**src/rtl/demux4x4_stream_pkg.sv**
```systemverilog
// Shared constants and types for the 1-to-4 stream demultiplexer.
// Channel count, select width and occupancy-counter sizing.
package demux4x4_stream_pkg;

  localparam int NCH       = 4;
  localparam int SW        = 2;
  localparam int DEPTH_DEF = 2;

  // An occupancy counter must hold the value DEPTH itself, hence the extra bit.
  function automatic int cnt_width(input int depth);
    return $clog2(depth) + 1;
  endfunction

  localparam int CW = cnt_width(DEPTH_DEF);

  typedef logic [CW-1:0] cnt_t;
  typedef logic [SW-1:0] sel_t;

endpackage

```
**src/rtl/demux4x4_stream_if.sv**
```systemverilog
// Producer-side and consumer-side stream signals of demux4x4_stream.
// The slave modport is the demultiplexer; master is its environment.
interface demux4x4_stream_if #(
  parameter int WIDTH = 4,
  parameter int CW    = demux4x4_stream_pkg::CW
);
  import demux4x4_stream_pkg::*;

  logic [WIDTH-1:0]  I;
  sel_t              S;
  logic              I_valid;
  logic              I_ready;
  logic [WIDTH-1:0]  O0;
  logic [WIDTH-1:0]  O1;
  logic [WIDTH-1:0]  O2;
  logic [WIDTH-1:0]  O3;
  logic [NCH-1:0]    O_valid;
  logic [NCH-1:0]    O_ready;
  logic [NCH*CW-1:0] CNT;

  modport master (
    output I, S, I_valid, O_ready,
    input  I_ready, O0, O1, O2, O3, O_valid, CNT
  );

  modport slave (
    input  I, S, I_valid, O_ready,
    output I_ready, O0, O1, O2, O3, O_valid, CNT
  );

endinterface

```
**src/rtl/demux4x4_stream_sync_fifo.sv**
```systemverilog
// Single-clock FIFO with occupancy count; the head word is read combinationally.
// Push when full and pop when empty are ignored.
module demux4x4_stream_sync_fifo #(
  parameter  int WIDTH = 4,
  parameter  int DEPTH = 2,
  localparam int AW    = $clog2(DEPTH),
  localparam int CW    = $clog2(DEPTH) + 1
) (
  input  logic             clk,
  input  logic             rst_n,
  input  logic             push,
  input  logic             pop,
  input  logic [WIDTH-1:0] din,
  output logic [WIDTH-1:0] dout,
  output logic             full,
  output logic             empty,
  output logic [CW-1:0]    count
);

  logic [WIDTH-1:0] mem [DEPTH];
  logic [AW-1:0]    wr_ptr;
  logic [AW-1:0]    rd_ptr;
  logic [CW-1:0]    cnt;
  logic             do_push;
  logic             do_pop;

  assign full    = (cnt == CW'(DEPTH));
  assign empty   = (cnt == '0);
  assign do_push = push && !full;
  assign do_pop  = pop && !empty;

  // NOTE: sequential state uses non-blocking assignments so every register
  // samples the pre-edge values regardless of statement order.
  always_ff @(posedge clk) begin
    if (!rst_n) begin
      wr_ptr <= '0;
      rd_ptr <= '0;
      cnt    <= '0;
    end else begin
      if (do_push) wr_ptr <= wr_ptr + 1'b1;
      if (do_pop)  rd_ptr <= rd_ptr + 1'b1;
      case ({do_push, do_pop})
        2'b10:   cnt <= cnt + 1'b1;
        2'b01:   cnt <= cnt - 1'b1;
        default: cnt <= cnt;
      endcase
    end
  end

  // NOTE: storage is deliberately not reset; cnt gates its visibility, and
  // leaving it out of reset lets it map onto plain register-file cells.
  always_ff @(posedge clk) begin
    if (rst_n && do_push) mem[wr_ptr] <= din;
  end

  assign dout  = mem[rd_ptr];
  assign count = cnt;

endmodule

```
**src/rtl/demux4x4_stream.sv**
```systemverilog
// 1-to-4 stream demultiplexer: each accepted word is queued in the FIFO of
// the channel selected by S, so a stalled consumer only blocks its own channel.
module demux4x4_stream
  import demux4x4_stream_pkg::*;
#(
  parameter int WIDTH = 4,
  parameter int DEPTH = DEPTH_DEF
) (
  input  logic             CLK,
  input  logic             RESETN,
  demux4x4_stream_if.slave bus
);

  localparam int FIFO_CW = cnt_width(DEPTH);

  logic [NCH-1:0]     full;
  logic [NCH-1:0]     empty;
  logic [NCH-1:0]     push;
  logic [NCH-1:0]     pop;
  logic [WIDTH-1:0]   dout  [NCH];
  logic [FIFO_CW-1:0] count [NCH];
  logic               ready;

  // NOTE: every signal driven here gets a default first so no path through
  // the block leaves it unassigned, which would infer a latch.
  always_comb begin
    push  = '0;
    ready = !full[bus.S];
    if (bus.I_valid && ready) push[bus.S] = 1'b1;
  end

  assign pop = ~empty & bus.O_ready;

  for (genvar k = 0; k < NCH; k++) begin : g_ch
    demux4x4_stream_sync_fifo #(
      .WIDTH (WIDTH),
      .DEPTH (DEPTH)
    ) u_fifo (
      .clk   (CLK),
      .rst_n (RESETN),
      .push  (push[k]),
      .pop   (pop[k]),
      .din   (bus.I),
      .dout  (dout[k]),
      .full  (full[k]),
      .empty (empty[k]),
      .count (count[k])
    );

    assign bus.CNT[k*FIFO_CW +: FIFO_CW] = count[k];
  end

  assign bus.I_ready = ready;
  assign bus.O_valid = ~empty;
  assign bus.O0      = dout[0];
  assign bus.O1      = dout[1];
  assign bus.O2      = dout[2];
  assign bus.O3      = dout[3];

endmodule

```
**src/flat_wrapper.sv**
```systemverilog
// flat-port wrapper written by rule: the top's interface ports become plain ports
module demux4x4_stream_flat import demux4x4_stream_pkg::*;
#(
  parameter int WIDTH = 4,
  parameter int DEPTH = DEPTH_DEF
)
  (CLK, RESETN, bus_I, bus_S, bus_I_valid, bus_O_ready, bus_I_ready, bus_O0, bus_O1, bus_O2, bus_O3, bus_O_valid, bus_CNT);
  demux4x4_stream_if #(.WIDTH(WIDTH), .CW((cnt_width(DEPTH)))) bus_i ();
  input  logic CLK;
  input  logic RESETN;
  input wire logic [$bits(bus_i.I)-1:0] bus_I;
  input wire logic [$bits(bus_i.S)-1:0] bus_S;
  input wire logic [$bits(bus_i.I_valid)-1:0] bus_I_valid;
  input wire logic [$bits(bus_i.O_ready)-1:0] bus_O_ready;
  output wire logic [$bits(bus_i.I_ready)-1:0] bus_I_ready;
  output wire logic [$bits(bus_i.O0)-1:0] bus_O0;
  output wire logic [$bits(bus_i.O1)-1:0] bus_O1;
  output wire logic [$bits(bus_i.O2)-1:0] bus_O2;
  output wire logic [$bits(bus_i.O3)-1:0] bus_O3;
  output wire logic [$bits(bus_i.O_valid)-1:0] bus_O_valid;
  output wire logic [$bits(bus_i.CNT)-1:0] bus_CNT;
  assign bus_i.I = bus_I;
  assign bus_i.S = bus_S;
  assign bus_i.I_valid = bus_I_valid;
  assign bus_i.O_ready = bus_O_ready;
  assign bus_I_ready = bus_i.I_ready;
  assign bus_O0 = bus_i.O0;
  assign bus_O1 = bus_i.O1;
  assign bus_O2 = bus_i.O2;
  assign bus_O3 = bus_i.O3;
  assign bus_O_valid = bus_i.O_valid;
  assign bus_CNT = bus_i.CNT;
  demux4x4_stream #(.WIDTH(WIDTH), .DEPTH(DEPTH)) u_core (.CLK(CLK), .RESETN(RESETN), .bus(bus_i));
endmodule
```
**config.mk**
```make
export PLATFORM = ihp-sg13g2
export DESIGN_NAME = demux4x4_stream_flat
export DESIGN_NICKNAME = d
export VERILOG_FILES = /design/src/rtl/demux4x4_stream_pkg.sv /design/src/rtl/demux4x4_stream_if.sv /design/src/rtl/demux4x4_stream_sync_fifo.sv /design/src/rtl/demux4x4_stream.sv /design/src/flat_wrapper.sv
export SDC_FILE = /design/constraint.sdc
export NUM_CORES = 1
export LEC_CHECK = 0
export BUFFER_PORTS_ARGS = -buffer_cell sg13g2_buf_2
export CAP_MARGIN = 10
export CORE_MARGIN = 25
export CORE_UTILIZATION = 46
export CTS_CLUSTER_SIZE = 6
export DETAILED_ROUTE_END_ITERATION = 7
export GPL_TIMING_DRIVEN = 0
export PLACE_DENSITY = 0.71
export SYNTH_ARGS = -nofsm -noshare
export SYNTH_HDL_FRONTEND = slang
export SYNTH_SLANG_ARGS = --single-unit
export TNS_END_PERCENT = 20
```
**constraint.sdc**
```tcl
create_clock -name CLK -period 0.8 [get_ports CLK]
set_input_delay 0.08 -clock CLK [delete_from_list [all_inputs] [get_ports CLK]]
set_output_delay 0.08 -clock CLK [all_outputs]
set_load 0.01 [all_outputs]
```
==> results of run 1 <==
==> synth_stat cells <==
master	instances	share of area
sg13g2_a21oi_1	4	0.0080
sg13g2_a221oi_1	4	0.013
sg13g2_and2_1	7	0.014
sg13g2_buf_1	1	0.0016
sg13g2_buf_2	2	0.0040
sg13g2_buf_4	1	0.0032
sg13g2_buf_8	1	0.0052
sg13g2_dfrbpq_1	52	0.56
sg13g2_inv_1	11	0.013
sg13g2_mux2_1	49	0.20
sg13g2_mux4_1	1	0.0084
sg13g2_nand2_1	11	0.018
sg13g2_nand2b_1	3	0.0060
sg13g2_nand2b_2	1	0.0032
sg13g2_nand3_1	4	0.0080
sg13g2_nand3b_1	3	0.0084
sg13g2_nor2_1	21	0.034
sg13g2_nor2_2	2	0.0048
sg13g2_nor2b_1	8	0.016
sg13g2_nor2b_2	1	0.0028
sg13g2_nor3_1	7	0.014
sg13g2_nor4_1	1	0.0024
sg13g2_nor4_2	1	0.0048
sg13g2_o21ai_1	13	0.026
sg13g2_or2_1	3	0.0060
sg13g2_or3_1	1	0.0028
sg13g2_or3_2	1	0.0032
sg13g2_tiehi	1	0.0016
sg13g2_xor2_1	4	0.013
==> how the worst max path moves through the flow <==
stage                                    from                         endpoint  slack, ns  cells after the start
6_report       u_core.g_ch[2].u_fifo.count[1]                      bus_I_ready      -0.16                      4
5_1_grt        u_core.g_ch[2].u_fifo.count[1]                      bus_I_ready      -0.22                      4
4_1_cts        u_core.g_ch[2].u_fifo.count[1]                      bus_I_ready      -0.15                      4
3_5_place_dp                         bus_S[0]  u_core.g_ch[1].u_fifo.mem[0][1]      -0.45                      7
3_3_place_gp                         bus_S[0]  u_core.g_ch[1].u_fifo.mem[0][1]      -0.25                      6
2_1_floorplan  u_core.g_ch[2].u_fifo.count[1]  u_core.g_ch[2].u_fifo.mem[1][0]      -0.08                      5
==> critical path, stage by stage, from the launching register on <==
cell,delay (ns)
sg13g2_dfrbpq_2,0.20
sg13g2_nor2b_2,0.13
sg13g2_mux4_1,0.20
sg13g2_inv_2,0.05
sg13g2_buf_8,0.07
==> power groups by stage <==
stage | clock [uW] | sequential, uW | combinational [uW]
after floorplan | 0 | 4080 | 463
after CTS | 1020 | 4080 | 762
after global placement | 0 | 4110 | 725
after global routing | 1110 | 4110 | 849
after detailed placement | 0 | 4130 | 743
final | 981 | 4080 | 762
==> logic make-up (layout without fill, tap and decap cells) <==
| logic type | Yosys count | after routing |
|---|---|---|
| other cells | 1 | 52 |
| buf+inv | 16 | 94 |
| mux | 50 | 50 |
| xor+xnor | 4 | 4 |
| compound gates | 21 | 21 |
| simple gates | 75 | 75 |
| flops | 52 | 52 |
==> stage by stage <==
step	util	instances	total power, uW	hold slack [ns]	setup TNS (ns)
after CTS	0.606	339	5860	0.0572	-3.35
after detailed placement	0.573	314	4870	0.296	-9.75
after global placement	0.570	311	4840	0.288	-6.12
after global routing	0.624	348	6060	0.0619	-5.95
after floorplan	-	270	4540	0.189	-1.62
final	0.624	348	5820	0.0719	-2.97
==> timing repair <==
item                                    4_1_cts  5_1_grt
setup buffers                                13        9
pin swaps                                     7       10
endpoints found under the setup margin       53       72
resized for setup                            16       16
==> registers in the layout, summed over array words and instances, names as in the netlist, named ones only <==
name / cells
u_core.g_ch.u_fifo.count: 8
u_core.g_ch.u_fifo.mem: 32
u_core.g_ch.u_fifo.rd_ptr: 4
u_core.g_ch.u_fifo.wr_ptr: 4
==> layout by cell type (no fill, tap or decap), types with 4 or more instances in the layout <==
cell / n
sg13g2_buf_1: 14
sg13g2_o21ai_1: 13
sg13g2_a21oi_1: 4
sg13g2_tiehi: 52
sg13g2_buf_8: 8
sg13g2_mux2_1: 49
sg13g2_nand2_1: 9
sg13g2_nor2b_1: 4
sg13g2_nor2_1: 20
sg13g2_dfrbpq_2: 11
sg13g2_buf_4: 11
sg13g2_and2_1: 6
sg13g2_nor2b_2: 5
sg13g2_buf_2: 46
sg13g2_a221oi_1: 4
sg13g2_xor2_1: 4
sg13g2_dfrbpq_1: 41
sg13g2_inv_1: 13
sg13g2_nor3_2: 5
sg13g2_nand3_1: 4
==> per-layer routing <==
layer   part of all wire  vias up  GRT usage  wire [microns]
Metal5                 0        -          0               0
Metal4             0.020        0          0             162
Metal3              0.44       33     0.0811            3610
Metal2              0.54      813      0.133            4450
Metal1                 -     1001          -               -
==> final cells by class <==
class | instances | area share
Tie cell | 52 | 0.0648
Sequential cell | 52 | 0.441
Timing Repair Buffer | 66 | 0.115
Inverter | 11 | 0.0109
Clock buffer | 9 | 0.0224
Multi-Input combinational cell | 150 | 0.331
Clock inverter | 4 | 0.00374
Buffer | 4 | 0.0118
==> summary.md, run 1 <==
## Status
• complete, but fails checks — result of the run
• setup timing — violations in the final reports

## Synthesis
• 20.8 sq um — Post-Synthesis Mean Instance Area
• 0.0467 — compound-gate portion of the synthesized area
• 1 — Warnings, synthesis
• 0.560 — sequential fraction of the synthesis area
• 0.204 — fraction of synthesized area in multiplexers
• 29 — Synth cell types
• 219 — number of cells produced by synthesis
• 0.00455 sq mm — Post-Syn Area
• 0.147 — Simple-Gate Fraction of Synth Area
• multiplexers — largest family of logic cells by synthesized area
• 52 — FF+latch count, synth
• 0.0128 — XOR/XNOR share of the synthesized area

## GRT
• 1970 — vias in the first global route
• 9 — maximum number of pins on one net before global-route repair
• 12900 microns — first-pass GRT wire length
• 0 — initial antenna violation count
• 0 — Overflow after GRT
• 0.0521 — overall global routing resource usage

## Route
• 23.6 microns — detailed-route wire length per cell
• 5.31 — mean number of vias per cell
• 0 — count of antenna-violating nets left after detailed routing
• 0 — DRC Markers
• 1847 — vias after detailed routing
• 4 — Detailed Routing Iterations Pass 1
• 133 — Starting DRT DRC Count
• 8220 microns — aggregate routed wire length

## Floorplan
• 149 microns — Die Wd
• 0.486 — initial cell density of the core
• 149 microns — die height
• 25 — site row count
• 0.0223 sq mm — die area
• 0 — TAP cells
• 42 — top-level I/O count
• 0.00934 sq mm — core footprint

## Timing
• 0.00233 ns — worst setup skew after layout
• yes — unrepaired setup endpoints after global routing
• -0.161 ns — PnR worst setup slack
• 1.20 — share of the cycle needed by the critical path after routing
• 1040 MHz — maximum achievable frequency
• 0 — max-slew violation total from the final report
• 0.897 — headroom to the max-slew limit
• 0.961 ns — Final min period
• 0 — final-report hold violation count
• 0.258 ns — Worst Tran Pin Value
• 43 — Setup-failing EPs final
• 0 — pins over their fanout limit

## Worst hold path
• RESETN — start point of the worst hold path
• u_core.g_ch[2].u_fifo.wr_ptr — WHS Endpoint
• 3 — instance count along the most critical hold path
• input pin to register — type of the worst min-delay path

## Placement
• 0.00535 sq mm — instance area after placement
• 0.506 — routability congestion estimate
• 6050 microns — DP Wirelength
• -0.451 ns — setup slack at placement
• 41 — number of port buffers

## Clock network
• 52 — clock net sink count
• 0 — CTS hold repair buffers
• done — CTS tree
• sg13g2_buf_4 — Root Buffer Master
• 2 — clock tree buffer depth
• 0.05 ns — clock-pin slew reported for the worst setup and hold paths after clock tree synthesis
• 3 — number of H-tree levels
• 0.23 ns — worst skew pair latency
• 9 — number of CTS-inserted buffers

## Worst setup path
• -0.13 ns — flop2flop setup slack
• 0.88 ns — critical path arrival
• u_core.g_ch[1].u_fifo.count[1] — beginning of the worst register-to-register path
• register to output port — critical path start-end classification
• 0.72 ns — worst endpoint required time
• 3 — maximum fanout along the worst path
• output port — type of element capturing the critical path
• register — critical path launch point type
• u_core.g_ch[1].u_fifo.mem[1][2] — endpoint of the lowest-slack register-to-register path
• 6 — number of cell instances on the worst register-to-register path

## Layout
• 0 — Antenna diodes
• 0.279 — share of final-layout standard cells stronger than drive strength 1
• 0.00257 sq mm — area taken by flip-flops and latches
• 0.00583 sq mm — design area
• 359 — Layout Nets
• 28.2% — post-synthesis to final-layout area growth
• 480 — number of fill cells in the layout
• 0.00193 sq mm — area taken by multi-input logic gates

## Power
• 990 uW — net switching power
• 0.169 — Clock Power Share
• 4830 uW — cell-internal power
• 0.700 — Sequential Power Share
• 8.54 mV — IR Drop Worst-Case VDD
• 0.170 — switching share of total power
• 0.131 — logic gate share of total power
• 0.253 uW — static leakage power
• 998 mW/mm^2 — Power per Cell Area

## Job
• 0 — max-cap violations

No activity file was read; power rests on OpenSTA's default activity.
==> run 2, diff against run 1 <==
--- a/config.mk
+++ b/config.mk
@@ -7,6 +7,7 @@
 export LEC_CHECK = 0
 export BUFFER_PORTS_ARGS = -buffer_cell sg13g2_buf_2
 export CAP_MARGIN = 10
+export CORE_ASPECT_RATIO = 1.1
 export CORE_MARGIN = 25
 export CORE_UTILIZATION = 46
 export CTS_CLUSTER_SIZE = 6
==> run 2 against run 1 <==
The flow still finishes with violations (setup timing). Total power up 0.53%. Final cell count decreased by 1.4%. First-iteration DRC count fell by 41%. Via count is 2.2% lower. Core utilization decreased by 3.0 points. Flip-flop and latch count did not move. Critical endpoint is now u_core.g_ch[2].u_fifo.mem[0][3].
==> summary.md, run 2 (synthesis results as in run 1) <==
## Placement
• 0.496 — routability congestion estimate
• 41 — number of port buffers
• 314 — Inst Count DP
• -0.479 ns — setup slack at placement
• 6030 microns — DP Wirelength
• 0.00535 sq mm — instance area after placement

## Route
• 4 — Detailed Routing Iterations Pass 1
• 78 — Starting DRT DRC Count
• 94 microns — detailed-routed wire length on Metal4
• 1806 — vias after detailed routing
• 5.27 — mean number of vias per cell
• 7890 microns — aggregate routed wire length
• 0 — DRC Markers
• 4340 microns — post-route Metal2 wirelength
• 3460 microns — Detail Route Metal3 WL
• 23.0 microns — detailed-route wire length per cell
• 0 — count of antenna-violating nets left after detailed routing

## Floorplan
• 0 — TAP cells
• 42 — top-level I/O count
• 145 microns — Die Wd
• 154 microns — die height
• 27 — site row count
• 0.473 — initial cell density of the core
• 0.0223 sq mm — die area
• 0.00960 sq mm — core footprint

## Worst setup path
• 5 — maximum fanout along the worst path
• register — type of element capturing the critical path
• 6 — number of cell instances on the worst register-to-register path
• 0.92 ns — worst endpoint required time
• register — critical path launch point type
• register to register — critical path start-end classification
• 1.07 ns — critical path arrival

## Clock network
• 0 — CTS hold repair buffers
• 3 — number of H-tree levels
• 9 — number of CTS-inserted buffers
• 2 — clock tree buffer depth
• 52 — clock net sink count
• 0.05 ns — clock-pin slew reported for the worst setup and hold paths after clock tree synthesis
• sg13g2_buf_4 — Root Buffer Master
• 0.24 ns — worst skew pair latency
• done — CTS tree

## Layout
• 0.259 — share of final-layout standard cells stronger than drive strength 1
• 504 — number of fill cells in the layout
• 0 — Antenna diodes
• 343 — post-route non-filler standard cell count
• 32 — flip-flop count of the largest register after layout
• 0.00570 sq mm — design area
• 0.00257 sq mm — area taken by flip-flops and latches
• 351 — Layout Nets
• sg13g2_tiehi — most common cell after layout, fill and taps aside
• 25.5% — post-synthesis to final-layout area growth
• 0.00191 sq mm — area taken by multi-input logic gates
• sg13g2_tiehi (52), sg13g2_mux2_1 (49), sg13g2_buf_2 (48), sg13g2_dfrbpq_1 (40), sg13g2_nor2_1 (21) — commonest cells after routing, fill and taps aside
• 0.594 — fin util
• u_core.g_ch.u_fifo.mem — Reg with most FFs

## GRT
• 0.136 — fraction of Metal2 tracks used by global routing
• 0.0514 — overall global routing resource usage
• 9 — maximum number of pins on one net before global-route repair
• 0 — initial antenna violation count
• 12600 microns — first-pass GRT wire length
• Metal2 — Top Usage Layer GRT
• 1925 — vias in the first global route
• 0.0770 — global-route track usage on Metal3
• 0 — Metal4 capacity usage during global routing
• 0 — Overflow after GRT

## Status
• setup timing — violations in the final reports
• complete, but fails checks — result of the run

## Timing
• -0.156 ns — PnR worst setup slack
• 1.19 — share of the cycle needed by the critical path after routing
• 0.903 — headroom to the max-slew limit
• 0.244 ns — Worst Tran Pin Value
• 41 — Setup-failing EPs final
• 1050 MHz — maximum achievable frequency
• 0 — pins over their fanout limit
• 0.0579 ns — post-route worst hold slack
• 0 — final-report hold violation count
• yes — unrepaired setup endpoints after global routing
• 0.956 ns — Final min period
• 0.00417 ns — worst setup skew after layout
• 0 — max-slew violation total from the final report

## Job
• 0 — max-cap violations

## Worst hold path
• 3 — instance count along the most critical hold path
• input pin to register — type of the worst min-delay path

## Power
• 1030 mW/mm^2 — Power per Cell Area
• 0.275 uW — static leakage power
• 5.42 mV — IR Drop Worst-Case VDD

==> run 2: changes by cell type in the layout (fill, tap and decap cells not counted), sizes merged <==
cell  previous run  this run
buf             79        74
==> run 2: metal layers <==
metal,part of all wire,vias up
Metal1,-,998
Metal2,0.55,789
Metal3,0.44,19
Metal4,0.012,0
Metal5,0,-
==> run 2: final timing paths <==
check | start | endpoint | slack, ns
worst min-delay path | RESETN | u_core.g_ch[0].u_fifo.count[0] | 0.06
worst max register to register | u_core.g_ch[2].u_fifo.count[1] | u_core.g_ch[2].u_fifo.mem[0][3] | -0.16
worst max-delay path | u_core.g_ch[2].u_fifo.count[1] | u_core.g_ch[2].u_fifo.mem[0][3] | -0.16
worst min register to register | u_core.g_ch[3].u_fifo.wr_ptr | u_core.g_ch[3].u_fifo.wr_ptr | 0.32
==> run 2: critical path: stages (launching register included) <==
cell	delay [ns]
sg13g2_dfrbpq_2	0.19
sg13g2_nor2b_2	0.09
sg13g2_buf_1	0.07
sg13g2_nor3_2	0.11
sg13g2_buf_2	0.11
sg13g2_nand2b_2	0.10
sg13g2_mux2_1	0.16
==> run 2: final cells by class <==
class                           count  area share
Clock buffer                       12      0.0267
Multi-Input combinational cell    150       0.334
Tie cell                           52      0.0662
Inverter                           11      0.0105
Sequential cell                    52       0.451
Buffer                              4      0.0121
Clock inverter                      4     0.00382
Timing Repair Buffer               58      0.0961
==> run 2: report_power, final <==
group	switching (uW)	total, uW	internal (uW)
clock	561	1030	472
sequential	124	4080	3950
combinational	306	740	434
==> run 2: metrics by stage <==
step	power (uW)	TNS, ns
final	5850	-3.59
after global routing	6120	-6.98
after detailed placement	4870	-10.02
after floorplan	4540	-1.62
after CTS	5920	-3.99
after global placement	4840	-5.77
==> run 2: what timing repair did <==
action / 4_1_cts / 5_1_grt
pin swaps: 9 / 5
setup buffers: 13 / 1
setup endpoints to repair: 52 / 68
gates resized for setup: 16 / 3
==> run 3, diff against run 2 <==
--- a/config.mk
+++ b/config.mk
@@ -7,14 +7,17 @@
 export LEC_CHECK = 0
 export BUFFER_PORTS_ARGS = -buffer_cell sg13g2_buf_2
 export CAP_MARGIN = 10
+export CELL_PAD_IN_SITES_DETAIL_PLACEMENT = 1
+export CELL_PAD_IN_SITES_GLOBAL_PLACEMENT = 2
 export CORE_ASPECT_RATIO = 1.1
 export CORE_MARGIN = 25
-export CORE_UTILIZATION = 46
+export CORE_UTILIZATION = 36
 export CTS_CLUSTER_SIZE = 6
 export DETAILED_ROUTE_END_ITERATION = 7
 export GPL_TIMING_DRIVEN = 0
-export PLACE_DENSITY = 0.71
+export PLACE_DENSITY_LB_ADDON = 0.1
 export SYNTH_ARGS = -nofsm -noshare
 export SYNTH_HDL_FRONTEND = slang
+export SYNTH_HIERARCHICAL = 1
 export SYNTH_SLANG_ARGS = --single-unit
 export TNS_END_PERCENT = 20
==> run 3 against run 2 <==
Fmax shrank 15%. The run still ends with setup timing unresolved. Largest power group unchanged. Clock power grew 4%. Global-route usage shrank 0.22 points. Setup slack lost 0.17 ns. Die area grew 20%. First-iteration DRC count shrank 17%.
==> summary.md, run 3 <==
## Placement
• 0.475 — routability congestion estimate
• 6610 microns — DP Wirelength
• 41 — number of port buffers
• 0.00545 sq mm — instance area after placement
• -0.637 ns — setup slack at placement

## GRT
• 2235 — vias in the first global route
• 9 — maximum number of pins on one net before global-route repair
• 0 — initial antenna violation count
• 0 — Overflow after GRT
• 14600 microns — first-pass GRT wire length
• 0.0492 — overall global routing resource usage

## Route
• 4 — Detailed Routing Iterations Pass 1
• 65 — Starting DRT DRC Count
• 2040 — vias after detailed routing
• 24.1 microns — detailed-route wire length per cell
• 0 — DRC Markers
• 5.13 — mean number of vias per cell
• 0 — count of antenna-violating nets left after detailed routing
• 9570 microns — aggregate routed wire length

## Layout
• 406 — Layout Nets
• u_core/g_ch.u_fifo/mem — Reg with most FFs
• sg13g2_tiehi — most common cell after layout, fill and taps aside
• 37.8% — post-synthesis to final-layout area growth
• 0.352 — share of final-layout standard cells stronger than drive strength 1
• 32 — flip-flop count of the largest register after layout
• 0 — Antenna diodes
• sg13g2_tiehi (52), sg13g2_buf_2 (50), sg13g2_dfrbpq_1 (40), sg13g2_buf_1 (39), sg13g2_mux2_1 (32) — commonest cells after routing, fill and taps aside
• 0.00641 sq mm — design area

## Timing
• 891 MHz — maximum achievable frequency
• 0.926 — headroom to the max-slew limit
• 0 — pins over their fanout limit
• 1.40 — share of the cycle needed by the critical path after routing
• -0.322 ns — PnR worst setup slack
• 0.186 ns — Worst Tran Pin Value
• 1.12 ns — Final min period
• yes — unrepaired setup endpoints after global routing
• 0 — max-slew violation total from the final report
• 0 — final-report hold violation count
• 0.00667 ns — worst setup skew after layout
• 65 — Setup-failing EPs final

## Clock network
• done — CTS tree
• 2 — clock tree buffer depth
• 3 — number of H-tree levels
• 0 — CTS hold repair buffers
• 9 — number of CTS-inserted buffers
• 52 — clock net sink count
• 0.05 ns — clock-pin slew reported for the worst setup and hold paths after clock tree synthesis
• sg13g2_buf_4 — Root Buffer Master
• 0.23 ns — worst skew pair latency

## Power
• 923 mW/mm^2 — Power per Cell Area
• 10.0 mV — IR Drop Worst-Case VDD
• 0.389 uW — static leakage power

## Worst hold path
• input pin to register — type of the worst min-delay path
• u_core/g_ch[2].u_fifo/mem[1][1] — WHS Endpoint
• bus_I[1] — start point of the worst hold path
• 2 — instance count along the most critical hold path

## Floorplan
• 0 — TAP cells
• 42 — top-level I/O count
• 169 microns — die height
• 158 microns — Die Wd
• 0.0126 sq mm — core footprint
• 0.0268 sq mm — die area
• 0.369 — initial cell density of the core
• 31 — site row count

## Synthesis
• 20.3 sq um — Post-Synthesis Mean Instance Area
• 52 — FF+latch count, synth
• 0.548 — Yosys top cell area share
• sg13g2_dfrbpq_1 (55%), sg13g2_mux2_1 (12%), sg13g2_mux2_2 (6.9%) — biggest area contributors in the synthesized netlist
• 8 — Warnings, synthesis
• 19 — Synth cell types
• sg13g2_dfrbpq_1 — cell taking the most area after synthesis
• sg13g2_dfrbpq_1 — most frequent cell after synthesis
• 229 — number of cells produced by synthesis
• 0.00465 sq mm — Post-Syn Area
• sg13g2_dfrbpq_1 — most used flip-flop cell after synthesis
• 0.548 — sequential fraction of the synthesis area
• sg13g2_dfrbpq_1 (52), sg13g2_mux2_1 (32), sg13g2_inv_1 (22) — most numerous cell types in the synthesized netlist

## Worst setup path
• u_core/g_ch[2].u_fifo/mem[1][2] — endpoint of the lowest-slack register-to-register path
• 0.92 ns — worst endpoint required time
• 7 — number of cell instances on the worst register-to-register path
• -0.32 ns — flop2flop setup slack
• register — type of element capturing the critical path
• register — critical path launch point type
• 4 — maximum fanout along the worst path
• register to register — critical path start-end classification
• 1.24 ns — critical path arrival
• u_core/g_ch[2].u_fifo/count[0] — beginning of the worst register-to-register path

## Job
• 0 — max-cap violations

## Status
• complete, but fails checks — result of the run
• setup timing — violations in the final reports

[run 3: changes by cell type after synthesis, moves of 4 or more]
| cell | delta |
|---|---|
| sg13g2_a21oi_1 | +12 |
| sg13g2_a221oi_1 | -4 |
| sg13g2_inv_1 | +11 |
| sg13g2_mux2_1 | -17 |
| sg13g2_nand2_1 | -10 |
| sg13g2_nand3_1 | -4 |
| sg13g2_nand2b_1 | +6 |
| sg13g2_nand4_1 | +8 |
| sg13g2_nor2_1 | -5 |
| sg13g2_mux2_2 | +16 |
[run 3: how the worst max path moves through the flow]
stage                                              start                         endpoint  slack, ns  cells after the start
after floorplan           u_core/g_ch[0].u_fifo/count[0]  u_core/g_ch[0].u_fifo/mem[0][0]      -0.40                      6
after global placement    u_core/g_ch[2].u_fifo/count[0]  u_core/g_ch[2].u_fifo/mem[0][1]      -0.62                      6
after detailed placement  u_core/g_ch[2].u_fifo/count[0]  u_core/g_ch[2].u_fifo/mem[0][3]      -0.64                      6
after CTS                 u_core/g_ch[2].u_fifo/count[0]  u_core/g_ch[2].u_fifo/mem[1][2]      -0.29                      7
after global routing      u_core/g_ch[2].u_fifo/count[0]  u_core/g_ch[2].u_fifo/mem[1][2]      -0.40                      7
final                     u_core/g_ch[2].u_fifo/count[0]  u_core/g_ch[2].u_fifo/mem[1][2]      -0.32                      7
[run 3: critical path, cell delays in order (launching register included)]
cell,delay (ns)
sg13g2_dfrbpq_2,0.20
sg13g2_nand2b_2,0.10
sg13g2_inv_4,0.04
sg13g2_nor3_2,0.14
sg13g2_buf_2,0.15
sg13g2_nand4_1,0.12
sg13g2_buf_4,0.13
sg13g2_mux2_1,0.13
[run 3: metrics by stage]
stage | std cells | utilization | power, uW | setup TNS, ns | hold slack (ns)
floorplan | 277 | - | 4510 | -12.37 | 0.187
global placement | 318 | 0.431 | 4810 | -21.80 | 0.309
detailed placement | 320 | 0.432 | 4830 | -22.56 | 0.311
CTS | 380 | 0.488 | 5950 | -11.27 | 0.0973
global route | 398 | 0.509 | 6160 | -15.97 | 0.0859
finish | 398 | 0.509 | 5920 | -10.59 | 0.104
[run 3: cell families (layout without fill, tap and decap cells)]
group / after synthesis / in the layout / synth area share
compound gates: 32 / 32 / 0.0624
xor+xnor: 4 / 4 / 0.0125
buf+inv: 22 / 143 / 0.0257
flops: 52 / 52 / 0.548
mux: 49 / 49 / 0.202
other cells: 4 / 52 / 0.00624
simple gates: 66 / 66 / 0.144
[run 3: final cells by class]
cell class / instances / area, sq um
Fill cell: 846 / 6190
Sequential cell: 52 / 2570
Multi-Input combinational cell: 151 / 2040
Timing Repair Buffer: 105 / 1100
Tie cell: 52 / 377
Clock buffer: 12 / 152
Inverter: 22 / 149
Clock inverter: 4 / 21.8
[run 3: per-layer routing]
| metal | vias to the layer above | global-route usage | routed length [microns] |
|---|---|---|---|
| Metal1 | 1121 | - | - |
| Metal3 | 13 | 0.0796 | 4230 |
| Metal2 | 906 | 0.121 | 5290 |
| Metal4 | 0 | 0 | 63 |
| Metal5 | - | 0 | 0 |
[run 3: power breakdown]
group          switching, uW  total, uW  internal (uW)
logic                    335        832            497
registers                106       4020           3910
clock network            594       1070            473
[run 3: repair_timing]
item | in CTS | in global routing
hold endpoints to repair | 0 | 0
endpoints found under the setup margin | 72 | 75
resized for setup | 37 | 16
cloned | 0 | 0
setup buffers | 44 | 18
pin swaps | 20 | 14
